`config.mk`:
```
export PLATFORM = ihp-sg13g2
export DESIGN_NAME = spi_master
export DESIGN_NICKNAME = d
export VERILOG_FILES = /design/src/rtl/spi_pkg.sv /design/src/rtl/sync_2ff.sv /design/src/rtl/spi_master.sv
export SDC_FILE = /design/constraint.sdc
export NUM_CORES = 1
export LEC_CHECK = 0
export CORE_AREA = 20 20 122 95
export DETAILED_ROUTE_END_ITERATION = 10
export DIE_AREA = 0 0 142 115
export DONT_BUFFER_PORTS = 1
export GPL_TIMING_DRIVEN = 1
export PLACE_DENSITY = 0.75
export SLEW_MARGIN = 20
export SYNTH_ARGS = -nofsm -noshare
export SYNTH_HDL_FRONTEND = slang
export SYNTH_HIERARCHICAL = 1
export SYNTH_SLANG_ARGS = --single-unit
export TNS_END_PERCENT = 20
```
`constraint.sdc`:
```
create_clock -name clk -period 1.1 [get_ports clk]
set_input_delay 0.22 -clock clk [delete_from_list [all_inputs] [get_ports clk]]
set_output_delay 0.22 -clock clk [all_outputs]
set_load 0.05 [all_outputs]
```
`src/rtl/spi_pkg.sv`:
```
`default_nettype none
// ============================================================================
// Package  : spi_pkg
// Brief    : Shared state encoding and limits for the SPI master.
// Revision : 1.0
// ============================================================================
package spi_pkg;

  typedef enum logic [2:0] {
    IDLE  = 3'd0,
    SETUP = 3'd1,
    SHIFT = 3'd2,
    HOLD  = 3'd3,
    DONE  = 3'd4
  } spi_state_t;

  // The miso synchronizer delay must fit inside one sclk half-period.
  localparam int MIN_CLK_DIV = 4;
  localparam int SYNC_STAGES = 2;

endpackage
`default_nettype wire

```
`src/rtl/sync_2ff.sv`:
```
`default_nettype none
// ============================================================================
// Module   : sync_2ff
// Brief    : Two-flop synchronizer, async active-low reset, resets to 0.
// Revision : 1.0
// ============================================================================
module sync_2ff
  import spi_pkg::*;
(
  input  logic clk,
  input  logic reset,
  input  logic d,
  output logic q
);

  logic [SYNC_STAGES-1:0] stages;

  always_ff @(posedge clk or negedge reset) begin
    if (!reset) begin
      stages <= '0;
    end else begin
      stages <= {stages[SYNC_STAGES-2:0], d};
    end
  end

  assign q = stages[SYNC_STAGES-1];

endmodule
`default_nettype wire

```
`src/rtl/spi_master.sv`:
```
`default_nettype none
// ============================================================================
// Module   : spi_master
// Brief    : Mode-0 SPI controller, one full-duplex DATA_W frame per start.
//            Define SPI_MASTER_LSB_FIRST_EN for LSB-first bit order.
// Revision : 1.0
// ============================================================================
module spi_master
  import spi_pkg::*;
#(
  parameter int DATA_W  = 8,
  parameter int CLK_DIV = 8
) (
  input  logic              clk,
  input  logic              reset,
  input  logic              spi_start,
  input  logic [DATA_W-1:0] tx_data,
  input  logic              miso,
  output logic              cs_bar,
  output logic              sclk,
  output logic              mosi,
  output logic              ready,
  output logic [DATA_W-1:0] rx_data,
  output logic              rx_valid,
  output logic              tx_done
);

  localparam int DIV_W  = $clog2(CLK_DIV);
  localparam int EDGE_W = $clog2(2 * DATA_W + 1);
  localparam logic [DIV_W-1:0]  DIV_LAST  = DIV_W'(CLK_DIV - 1);
  localparam logic [EDGE_W-1:0] EDGE_LAST = EDGE_W'(2 * DATA_W);
  localparam logic [EDGE_W-1:0] FALL_LAST = EDGE_W'(2 * DATA_W - 1);

  generate
    if (CLK_DIV < MIN_CLK_DIV) begin : g_clk_div_check
      $error("spi_master: CLK_DIV must be >= %0d", MIN_CLK_DIV);
    end
    if (DATA_W < 2) begin : g_data_w_check
      $error("spi_master: DATA_W must be >= 2");
    end
  endgenerate

  spi_state_t        state;
  spi_state_t        next_state;
  logic [DIV_W-1:0]  div_cnt;
  logic [EDGE_W-1:0] edge_cnt;
  logic [DATA_W-1:0] tx_shift;
  logic [DATA_W-1:0] rx_shift;
  logic [DATA_W-1:0] tx_next;
  logic [DATA_W-1:0] rx_next;
  logic              first_bit;
  logic              next_bit;
  logic              miso_sync;
  logic              phase_end;
  logic              load;
  logic              sclk_toggle;
  logic              sclk_rise;
  logic              drive_next;
  logic              cs_bar_d;
  logic              ready_d;
  logic              done_d;

  sync_2ff u_miso_sync (
    .clk   (clk),
    .reset (reset),
    .d     (miso),
    .q     (miso_sync)
  );

`ifdef SPI_MASTER_LSB_FIRST_EN
  assign first_bit = tx_data[0];
  assign next_bit  = tx_shift[1];
  assign tx_next   = tx_shift >> 1;
  assign rx_next   = {miso_sync, rx_shift[DATA_W-1:1]};
`else
  assign first_bit = tx_data[DATA_W-1];
  assign next_bit  = tx_shift[DATA_W-2];
  assign tx_next   = tx_shift << 1;
  assign rx_next   = {rx_shift[DATA_W-2:0], miso_sync};
`endif

  assign phase_end = (div_cnt == DIV_LAST);

  always_ff @(posedge clk or negedge reset) begin
    if (!reset) begin
      state <= IDLE;
    end else begin
      state <= next_state;
    end
  end

  always_comb begin
    next_state = state;
    case (state)
      IDLE:    if (spi_start) next_state = SETUP;
      SETUP:   if (phase_end) next_state = SHIFT;
      SHIFT:   if (phase_end && (edge_cnt == EDGE_LAST)) next_state = HOLD;
      HOLD:    if (phase_end) next_state = DONE;
      DONE:    next_state = IDLE;
      default: next_state = IDLE;
    endcase
  end

  // SHIFT keeps one extra low phase after the last falling edge before HOLD.
  always_comb begin
    load        = (state == IDLE) && spi_start;
    sclk_toggle = phase_end &&
                  ((state == SETUP) || ((state == SHIFT) && (edge_cnt != EDGE_LAST)));
    sclk_rise   = sclk_toggle && !sclk;
    drive_next  = sclk_toggle && sclk && (edge_cnt != FALL_LAST);
    cs_bar_d    = !((next_state == SETUP) || (next_state == SHIFT) || (next_state == HOLD));
    ready_d     = (next_state == IDLE);
    done_d      = (next_state == DONE);
  end

  always_ff @(posedge clk or negedge reset) begin
    if (!reset) begin
      div_cnt  <= '0;
      edge_cnt <= '0;
      tx_shift <= '0;
      rx_shift <= '0;
      cs_bar   <= 1'b1;
      sclk     <= 1'b0;
      mosi     <= 1'b0;
      ready    <= 1'b1;
      rx_data  <= '0;
      rx_valid <= 1'b0;
      tx_done  <= 1'b0;
    end else begin
      if ((state == IDLE) || (state == DONE) || phase_end) begin
        div_cnt <= '0;
      end else begin
        div_cnt <= div_cnt + DIV_W'(1);
      end

      if (load) begin
        edge_cnt <= '0;
      end else if (sclk_toggle) begin
        edge_cnt <= edge_cnt + EDGE_W'(1);
      end

      if (sclk_toggle) begin
        sclk <= !sclk;
      end

      if (load) begin
        tx_shift <= tx_data;
        mosi     <= first_bit;
      end else if (drive_next) begin
        tx_shift <= tx_next;
        mosi     <= next_bit;
      end

      if (load) begin
        rx_shift <= '0;
      end else if (sclk_rise) begin
        rx_shift <= rx_next;
      end

      if (done_d) begin
        rx_data <= rx_shift;
      end

      cs_bar   <= cs_bar_d;
      ready    <= ready_d;
      rx_valid <= done_d;
      tx_done  <= done_d;
    end
  end

endmodule
`default_nettype wire

```
==> metrics, run 1 <==
result of the run=finished clean; Chip Width=142 um; clock-pin slew on the worst setup and hold paths=0.04 ns; number of max-cap violations=0; clock tree from TritonCTS=built; Data arrival, critical path=1.20 ns; IO Port Bufs=0; VDD IR-drop max=approximately 5.4 mV; transition at the pin with the smallest max-transition slack=0.256 ns; standard-cell rows=19; number of ports placed on the die boundary=26; Final Wtd Congestion=0.494; sequential cell area fraction in the yosys report=61.6%; Design Area, Final=3480 sq um; Fmax achieved=0.919 GHz; DRC viols=0; Die Ht=around 120 um; Final Non-Filler Cells=177; filler cell count=~420; Max-Slew Margin vs Limit=89.8%; Post-layout nets=~190; violation count after the first detailed-route iteration=between 80 and 90; Switching Fraction=23.6%; maximum number of pins on one net before global-route repair=41; Pwr Density=1220 nW/um^2; leading cell type by number of instances after synthesis=sg13g2_dfrbpq_1; Netlist cell types=28; number of global-route vias before repair=1217; type of the worst setup path=reg2reg; number of CTS-inserted buffers=9; tap cell instance count=0; wire length reported by the detailed router=4790 um; Area Overhead vs Synth=9.29%; routed length per placed instance=about 27 um; clock share of power=14.3%; Yosys top cell by area=sg13g2_dfrbpq_1; startpoint types=flop; antenna violations before repair=0; switching power summed over all nets=1.00 mW; Final period util=between 90% and 100%; leading register cell type out of synthesis=sg13g2_dfrbpq_1; Sum Neg Setup Slack=0 ns; most frequent cells after synthesis=40 x sg13g2_dfrbpq_1, 16 x sg13g2_mux2_1, 13 x sg13g2_nand2_1; clk sink count=40; count of nets left with antenna violations after detail routing=0; number of setup violations in the final report=0; Slew Viols, Final=0; pins over their fanout limit=0; cell types with the largest area share after synthesis=sg13g2_dfrbpq_1 62%, sg13g2_mux2_1 9.1%, sg13g2_a21o_1 3.2%, sg13g2_nand2_1 3.0%, sg13g2_nor2_1 2.5%; Clk Latency, worst-skew pair=0.23 ns; fraction of post-synthesis cell area in the top cell type by area=61.6%; Crit Path Max Fanout=7; FF+latch count, synth=40; sequential power share=66.4%; core area=7310 sq um; H-Tree Level Count=3; Starting Density=43.5%; Cell Int Power=3.24 mW; detail-routed via count per cell=6.25; maximum clock insertion buffer count=2; Yosys warning count=4; ratio of cells with drive above 1 in the final layout=14.1%; Mean Syn Cell Area=around 21 sq um; logic gate share of total power=a little under 20%; placed cells=about 160; type of the most critical hold path=in2async; unrepaired setup endpoints after global routing=true; post-detail-place hpwl=3460 um; clock root buffer master=sg13g2_buf_4; post-layout min period=1.09 ns; count of inserted antenna diode cells=0; required time reported for the critical path endpoint=between 1 and 1.5 ns; Synth Instances=152; Worst setup EP type=flop; Net Count, Synth=between 150 and 200; post-synthesis instance area=3180 sq um; floorplan die area=16300 sq um; placed instance area=3270 sq um; overall fraction of global-route tracks in use=4.27%; post-route worst setup slack=0.0118 ns; post-route clock skew=0.00623 ns; post-route total power=4.24 mW; static leakage=258 nW; number of hold violations in the final report=0; Post-Place Worst Slack=-0.0475 ns; wire length of the first global-routing pass=7470 um; overall via count from detail_route=around 1100; Congestion Overflow GR=0; number of detailed-routing iterations run before antenna repair=4
[metrics by stage]
stage	hold slack [ns]	util (%)
6_report	0.0920	47.6
5_1_grt	0.0859	47.6
4_1_cts	0.0127	46.8
3_5_place_dp	0.186	44.8
3_3_place_gp	0.191	44.8
2_1_floorplan	0.184	-
[sequential cells by signal, summed over array words and instances, names as in the netlist]
register and flops:
cs_bar 1, div_cnt 3, edge_cnt 5, mosi 1
ready 1, rx_data 8, rx_shift 8, sclk 1
state 3, tx_shift 7, u_miso_sync/stages 2
[path summary, 6_finish.rpt]
path / from / endpoint / slack (ns) / cells after the start
min in group clk: spi_start / ready$_DFF_PN1_ / 0.15 / 2
min: reset / rx_data[2]$_DFFE_PN0P_ / 0.09 / 0
max reg2reg: div_cnt[1]$_DFF_PN0_ / tx_shift[4]$_DFFE_PN0P_ / 0.01 / 6
min reg2reg: u_miso_sync/stages[0]$_DFF_PN0_ / u_miso_sync/stages[1]$_DFF_PN0_ / 0.20 / 0
max: div_cnt[1]$_DFF_PN0_ / tx_shift[4]$_DFFE_PN0P_ / 0.01 / 6
max in group asynchronous: reset / state[1]$_DFF_PN0_ / 0.98 / 0
[kinds of logic (layout without fill, tap and decap cells)]
group	after synthesis	in the layout	synth area share [%]
simple gates	51	51	14.5
flops	40	40	61.6
compound gates	18	18	6.21
buf+inv	17	42	3.99
mux	16	16	9.12
xor+xnor	10	10	4.56
[layout make-up]
cell class              instances  area, sq um  share of cell area [%]
clock buffers                   9          131                    3.76
inverters                      11         59.9                    1.72
multi-input cells              95         1110                    31.8
flip-flops and latches         40         1960                    56.4
repair buffers                 22          218                    6.26
[cell usage in the layout (no fill, tap or decap), drive strengths merged, types with 5 or more instances in the layout]
cell	instances
a21o	8
buf	30
inv	11
o21ai	7
xnor2	5
nand2	14
mux2	16
nor2	12
nor2b	9
xor2	5
dfrbpq	40
[worst max-delay path, cell delays in order (launching register included)]
cell,delay [ns]
sg13g2_dfrbpq_2,0.21
sg13g2_nand3_1,0.12
sg13g2_nor3_2,0.13
sg13g2_nand4_1,0.17
sg13g2_buf_2,0.15
sg13g2_o21ai_1,0.11
sg13g2_a21o_1,0.09
[routing by layer]
layer,wire length (um),up-vias,global-route usage [%]
Metal4,95,0,0.0299
Metal3,2110,22,6.88
Metal2,2580,499,10.7
Metal5,0,-,0
Metal1,-,586,-
[what timing repair did]
| action | in CTS | in global routing |
|---|---|---|
| hold buffers | 0 | 1 |
| pin swaps | 1 | 6 |
| endpoints found under the setup margin | 16 | 26 |
| endpoints found under the hold margin | 0 | 1 |
| setup buffers | 0 | 5 |
| resized for setup | 4 | 2 |
[power groups by stage]
stage / registers (mW) / logic (mW) / clock network [mW]
2_1_floorplan: 2.84 / 0.579 / 0
3_3_place_gp: 2.82 / 0.751 / 0
3_5_place_dp: 2.83 / 0.791 / 0
4_1_cts: 2.82 / 0.801 / 0.626
5_1_grt: 2.85 / 0.899 / 0.670
6_report: 2.82 / 0.818 / 0.605
Note: power is estimated with default switching activity, not from simulation.
==> inputs of run 2 (changes only) <==
--- a/config.mk
+++ b/config.mk
@@ -5,12 +5,12 @@
 export SDC_FILE = /design/constraint.sdc
 export NUM_CORES = 1
 export LEC_CHECK = 0
-export CORE_AREA = 20 20 122 95
+export CORE_AREA = 20 20 106 109
 export DETAILED_ROUTE_END_ITERATION = 10
-export DIE_AREA = 0 0 142 115
+export DIE_AREA = 0 0 126 129
 export DONT_BUFFER_PORTS = 1
 export GPL_TIMING_DRIVEN = 1
-export PLACE_DENSITY = 0.75
+export PLACE_DENSITY = 0.74
 export SLEW_MARGIN = 20
 export SYNTH_ARGS = -nofsm -noshare
 export SYNTH_HDL_FRONTEND = slang
==> metrics, run 2 (synthesis gave the netlist of run 1 again) <==
final worst hold slack=0.0925 ns (was 0.0920 ns); ratio of cells with drive above 1 in the final layout=16.6% (was 14.1%); number of max-cap violations=0 (unchanged); routed length on Metal2=2570 um (was 2580 um); DRC viols=0 (unchanged); type of the most critical hold path=in2async (unchanged); Worst setup EP type=flop (unchanged); number of ports placed on the die boundary=26 (unchanged); Die Ht=129 um (was 115 um); Metal3 wire len=2140 um (was 2110 um); leading cell type in the layout, fill and taps excluded=sg13g2_dfrbpq_1 (unchanged); overall fraction of global-route tracks in use=4.41% (was 4.27%); IO Port Bufs=0 (unchanged); count of nets left with antenna violations after detail routing=0 (unchanged); most frequent cells in the layout=38 x sg13g2_dfrbpq_1, 16 x sg13g2_mux2_1, 13 x sg13g2_nand2_1 (was 38 x sg13g2_dfrbpq_1, 16 x sg13g2_mux2_1, 13 x sg13g2_nand2_1, 13 x sg13g2_buf_1); H-Tree Level Count=3 (unchanged); family of cells with the greatest summed delay on the critical path=simple AND/OR/NAND/NOR gates (unchanged); clock root buffer master=sg13g2_buf_4 (unchanged); Slew Viols, Final=0 (unchanged); clock tree from TritonCTS=built (unchanged); VDD IR-drop max=5.01 mV (was 5.42 mV); transition at the pin with the smallest max-transition slack=0.250 ns (was 0.256 ns); violated checks=negative setup slack; wire length of the first global-routing pass=7620 um (was 7470 um); Pwr Density=1220 nW/um^2 (about the same); required time reported for the critical path endpoint=1.21 ns (about the same); Max-Slew Margin vs Limit=90.0% (was 89.8%); count of inserted antenna diode cells=0 (unchanged); startpoint types=flop (unchanged); result of the run=finished, violations left (was finished clean); largest registers ranked by flip-flop count=rx_data (8), rx_shift (8), tx_shift (7) (unchanged); clk sink count=40 (unchanged); number of CTS-inserted buffers=9 (unchanged); maximum clock insertion buffer count=2 (unchanged); Chip Width=126 um (was 142 um); maximum number of pins on one net before global-route repair=41 (unchanged); Starting Density=44.8% (was 43.5%); cells traversed along the worst timing path=xnor2_1 > nor3_2 > nand4_1 > buf_2 > o21ai_1 > a21o_1 (was nand3_1 > nor3_2 > nand4_1 > buf_2 > o21ai_1 > a21o_1); wire length reported by the detailed router=4760 um (was 4790 um); violation count after the first detailed-route iteration=47 (was 89); static leakage=242 nW (was 258 nW); sum of Metal4 wire segment lengths after detailed routing=53 um (was 95 um); Congestion Overflow GR=0 (unchanged); number of hold violations in the final report=0 (unchanged); post-route total power=4.31 mW (was 4.24 mW); core area=7110 sq um (was 7310 sq um); number of detailed-routing iterations run before antenna repair=4 (unchanged); unrepaired setup endpoints after global routing=true (unchanged); filler cell count=397 (was 415); floorplan die area=16300 sq um (about the same); clock-pin slew on the worst setup and hold paths=0.04 ns (about the same); Data arrival, critical path=1.23 ns (was 1.20 ns); Fmax achieved=0.893 GHz (was 0.919 GHz); post-route worst setup slack=-0.0204 ns (was 0.0118 ns); Crit Path Max Fanout=7 (unchanged); number of global-route vias before repair=1223 (was 1217); Clk Latency, worst-skew pair=0.22 ns (was 0.23 ns); post-layout min period=1.12 ns (was 1.09 ns); antenna violations before repair=0 (unchanged); overall via count from detail_route=1127 (was 1107); routed length per placed instance=26.3 um (was 27.0 um); CP bufs+invs=1 (unchanged); Final Wtd Congestion=0.493 (was 0.494); standard-cell rows=22 (was 19); Post-layout nets=195 (was 191); detail-routed via count per cell=6.23 (was 6.25); pins over their fanout limit=0 (unchanged); Area Overhead vs Synth=11.2% (was 9.29%); type of the worst setup path=reg2reg (unchanged); largest incremental delay on the critical path=0.19 ns (was 0.21 ns); Final period util=102% (was 98.9%); post-detail-place hpwl=3280 um (was 3460 um); post-route clock skew=0.00445 ns (was 0.00623 ns); tap cell instance count=0 (unchanged); slowest cell on the critical path=sg13g2_dfrbpq_1 (was sg13g2_dfrbpq_2); number of setup violations in the final report=4 (was 0)
==> run 2: changes by cell type in the layout (fill, tap and decap cells not counted), sizes merged <==
cell  delta
buf      +4
==> run 2: worst paths after layout <==
kind | startpoint | end | slack [ns] | cells past startpoint
max | state[1]$_DFF_PN0_ | tx_shift[1]$_DFFE_PN0P_ | -0.02 | 6
min in group clk | spi_start | ready$_DFF_PN1_ | 0.15 | 2
min | reset | tx_shift[0]$_DFFE_PN0P_ | 0.09 | 0
min reg2reg | u_miso_sync/stages[0]$_DFF_PN0_ | u_miso_sync/stages[1]$_DFF_PN0_ | 0.20 | 0
max in group asynchronous | reset | div_cnt[0]$_DFF_PN0_ | 0.97 | 0
max reg2reg | state[1]$_DFF_PN0_ | tx_shift[1]$_DFFE_PN0P_ | -0.02 | 6
==> run 2: final cells by class <==
| class | instances | area (sq um) | share of cell area [%] |
|---|---|---|---|
| sequential | 40 | 1960 | 55.5 |
| inverter | 11 | 59.9 | 1.69 |
| multi-input combinational | 95 | 1100 | 31.1 |
| timing repair buffer | 26 | 285 | 8.05 |
| clock buffer | 9 | 131 | 3.69 |
==> run 2: repair_timing <==
| action | CTS | global route |
|---|---|---|
| setup buffers | 2 | 3 |
| setup endpoints to repair | 23 | 25 |
| hold buffers | 0 | 1 |
| pin swaps | 4 | 5 |
| hold endpoints to repair | 0 | 1 |
| resized for setup | 3 | 6 |
==> run 2: metal layers <==
| layer | GRT usage, % | vias up | share of wire (%) |
|---|---|---|---|
| Metal1 | - | 597 | - |
| Metal2 | 11.0 | 515 | 54 |
| Metal3 | 7.12 | 15 | 45 |
| Metal4 | 0 | 0 | 1.1 |
| Metal5 | 0 | - | 0 |
==> run 2: through the flow <==
stage          instance area, sq um  utilization [%]  cells  setup WS (ns)  TNS (ns)
6_report                       3540             49.8    181        -0.0204   -0.0533
5_1_grt                        3540             49.8    181         -0.101     -1.16
4_1_cts                        3480             49.0    177       -0.00780   -0.0246
3_5_place_dp                   3330             46.9    166        -0.0534    -0.345
3_3_place_gp                   3330             46.9    166       -0.00181  -0.00181
2_1_floorplan                  3180                -    152       0.000381         0
==> run 2: power breakdown <==
part / switching, mW / internal (mW) / total, mW
registers: 0.251 / 2.55 / 2.80
clock network: 0.312 / 0.300 / 0.612
logic: 0.462 / 0.438 / 0.900
total: 1.03 / 3.29 / 4.31
==> inputs of run 3 (changes only) <==
--- a/config.mk
+++ b/config.mk
@@ -5,9 +5,9 @@
 export SDC_FILE = /design/constraint.sdc
 export NUM_CORES = 1
 export LEC_CHECK = 0
-export CORE_AREA = 20 20 106 109
+export CORE_AREA = 18 18 104 107
 export DETAILED_ROUTE_END_ITERATION = 10
-export DIE_AREA = 0 0 126 129
+export DIE_AREA = 0 0 122 125
 export DONT_BUFFER_PORTS = 1
 export GPL_TIMING_DRIVEN = 1
 export PLACE_DENSITY = 0.74
==> metrics, run 3 (synthesis gave the netlist of run 1 again) <==
Final Wtd Congestion=0.524 (was 0.493); Sum Neg Setup Slack=-0.00120 ns (was -0.0533 ns); unrepaired setup endpoints after global routing=true (unchanged); Final period util=100% (was 102%); Post-Place Worst Slack=-0.0425 ns (was -0.0534 ns); Fmax achieved=0.908 GHz (was 0.893 GHz); type of the most critical hold path=in2async (unchanged); number of global-route vias before repair=1241 (was 1223); tap cell instance count=0 (unchanged); ratio of cells with drive above 1 in the final layout=16.4% (was 16.6%); VDD IR-drop max=7.96 mV (was 5.01 mV); violation count after the first detailed-route iteration=65 (was 47); placed cells=167 (was 166); number of ports placed on the die boundary=26 (unchanged); violated checks=negative setup slack (unchanged); routed length per placed instance=25.6 um (was 26.3 um); filler cell count=418 (was 397); transition at the pin with the smallest max-transition slack=0.245 ns (was 0.250 ns); clock-pin slew on the worst setup and hold paths=0.04 ns (about the same); number of CTS-inserted buffers=9 (unchanged); maximum clock insertion buffer count=2 (unchanged); Design Area, Final=3580 sq um (was 3540 sq um); post-layout min period=1.10 ns (was 1.12 ns); Congestion Overflow GR=0 (unchanged); clk sink count=40 (unchanged); maximum number of pins on one net before global-route repair=41 (unchanged); Slew Viols, Final=0 (unchanged); post-route worst setup slack=-0.00120 ns (was -0.0204 ns); multi-input combinational cell area=1110 sq um (was 1100 sq um); overall via count from detail_route=1156 (was 1127); Max-Slew Margin vs Limit=90.2% (was 90.0%); detail-routed via count per cell=6.32 (was 6.23); number of max-cap violations=0 (unchanged); Post-layout nets=197 (was 195); Data arrival, critical path=1.21 ns (was 1.23 ns); number of hold violations in the final report=0 (unchanged); core area=7430 sq um (was 7110 sq um); H-Tree Level Count=3 (unchanged); slack of the worst reg-to-reg path=-0.001 ns (was -0.02 ns); post-detail-place hpwl=3410 um (was 3280 um); Clk Latency, worst-skew pair=0.22 ns (about the same); Final Non-Filler Cells=183 (was 181); final core utilization=48.1% (was 49.8%); IO Port Bufs=0 (unchanged); sequential cell area=1970 sq um (was 1960 sq um); Chip Width=122 um (was 126 um); type of the worst setup path=reg2reg (unchanged); leading cell type in the layout, fill and taps excluded=sg13g2_dfrbpq_1 (unchanged); most frequent cells in the layout=36 x sg13g2_dfrbpq_1, 17 x sg13g2_buf_1, 16 x sg13g2_mux2_1 (was 38 x sg13g2_dfrbpq_1, 16 x sg13g2_mux2_1, 13 x sg13g2_nand2_1); number of detailed-routing iterations run before antenna repair=4 (unchanged); Crit Path Max Fanout=8 (was 7); floorplan die area=15300 sq um (was 16300 sq um); Die Ht=125 um (was 129 um); Starting Density=42.8% (was 44.8%); number of setup violations in the final report=1 (was 4); clock root buffer master=sg13g2_buf_4 (unchanged); post-route total power=4.32 mW (was 4.31 mW); overall fraction of global-route tracks in use=4.55% (was 4.41%); DRC viols=0 (unchanged); startpoint types=flop (unchanged); clock tree from TritonCTS=built (unchanged); standard-cell rows=23 (was 22); antenna violations before repair=0 (unchanged); count of inserted antenna diode cells=0 (unchanged); count of nets left with antenna violations after detail routing=0 (unchanged); Worst setup EP type=flop (unchanged); final worst hold slack=0.0956 ns (was 0.0925 ns); required time reported for the critical path endpoint=1.21 ns (about the same); placed instance area=3350 sq um (was 3330 sq um); largest registers ranked by flip-flop count=rx_data (8), rx_shift (8), tx_shift (7) (unchanged); wire length of the first global-routing pass=7540 um (was 7620 um); wire length reported by the detailed router=4680 um (was 4760 um); pins over their fanout limit=0 (unchanged); Pwr Density=1210 nW/um^2 (was 1220 nW/um^2); Area Overhead vs Synth=12.4% (was 11.2%); static leakage=261 nW (was 242 nW); result of the run=finished, violations left (unchanged); post-route clock skew=0.00448 ns (was 0.00445 ns)
[run 3: final cells by class]
type                    instances  area share, %
inverters                      11           1.67
flip-flops and latches         40           55.0
multi-input cells              95           31.1
clock buffers                   9           3.65
repair buffers                 28           8.63
[run 3: per-layer routing]
layer | track usage [%] | wire length [um]
Metal5 | 0 | 0
Metal4 | 0 | 44
Metal3 | 6.96 | 1980
Metal2 | 11.7 | 2650
[run 3: timing repair]
item,4_1_cts,5_1_grt
gates resized for setup,4,6
hold buffers,0,1
endpoints found under the hold margin,0,1
setup buffers,2,4
pin swaps,3,10
endpoints found under the setup margin,10,27
[run 3: path summary, 6_finish.rpt]
kind,to,start,depth (start not counted)
max,rx_shift[6]$_DFFE_PN0P_,state[1]$_DFF_PN0_,7
min,tx_shift[5]$_DFFE_PN0P_,reset,0
max reg2reg,rx_shift[6]$_DFFE_PN0P_,state[1]$_DFF_PN0_,7
min reg2reg,u_miso_sync/stages[1]$_DFF_PN0_,u_miso_sync/stages[0]$_DFF_PN0_,0
max in group asynchronous,rx_data[3]$_DFFE_PN0P_,reset,0
min in group clk,ready$_DFF_PN1_,spi_start,2
[run 3: where the power goes]
group / internal, mW / total, mW / switching (mW)
clock network: 0.299 / 0.600 / 0.300
registers: 2.56 / 2.80 / 0.246
logic: 0.441 / 0.915 / 0.474
[run 3: critical path: stages (launching register included)]
cell and delay, ns:
sg13g2_dfrbpq_2 0.19, sg13g2_xnor2_1 0.14, sg13g2_nor3_2 0.12, sg13g2_buf_2 0.11, sg13g2_nand2_2 0.08, sg13g2_nor2_2 0.08, sg13g2_buf_8 0.10, sg13g2_mux2_1 0.16
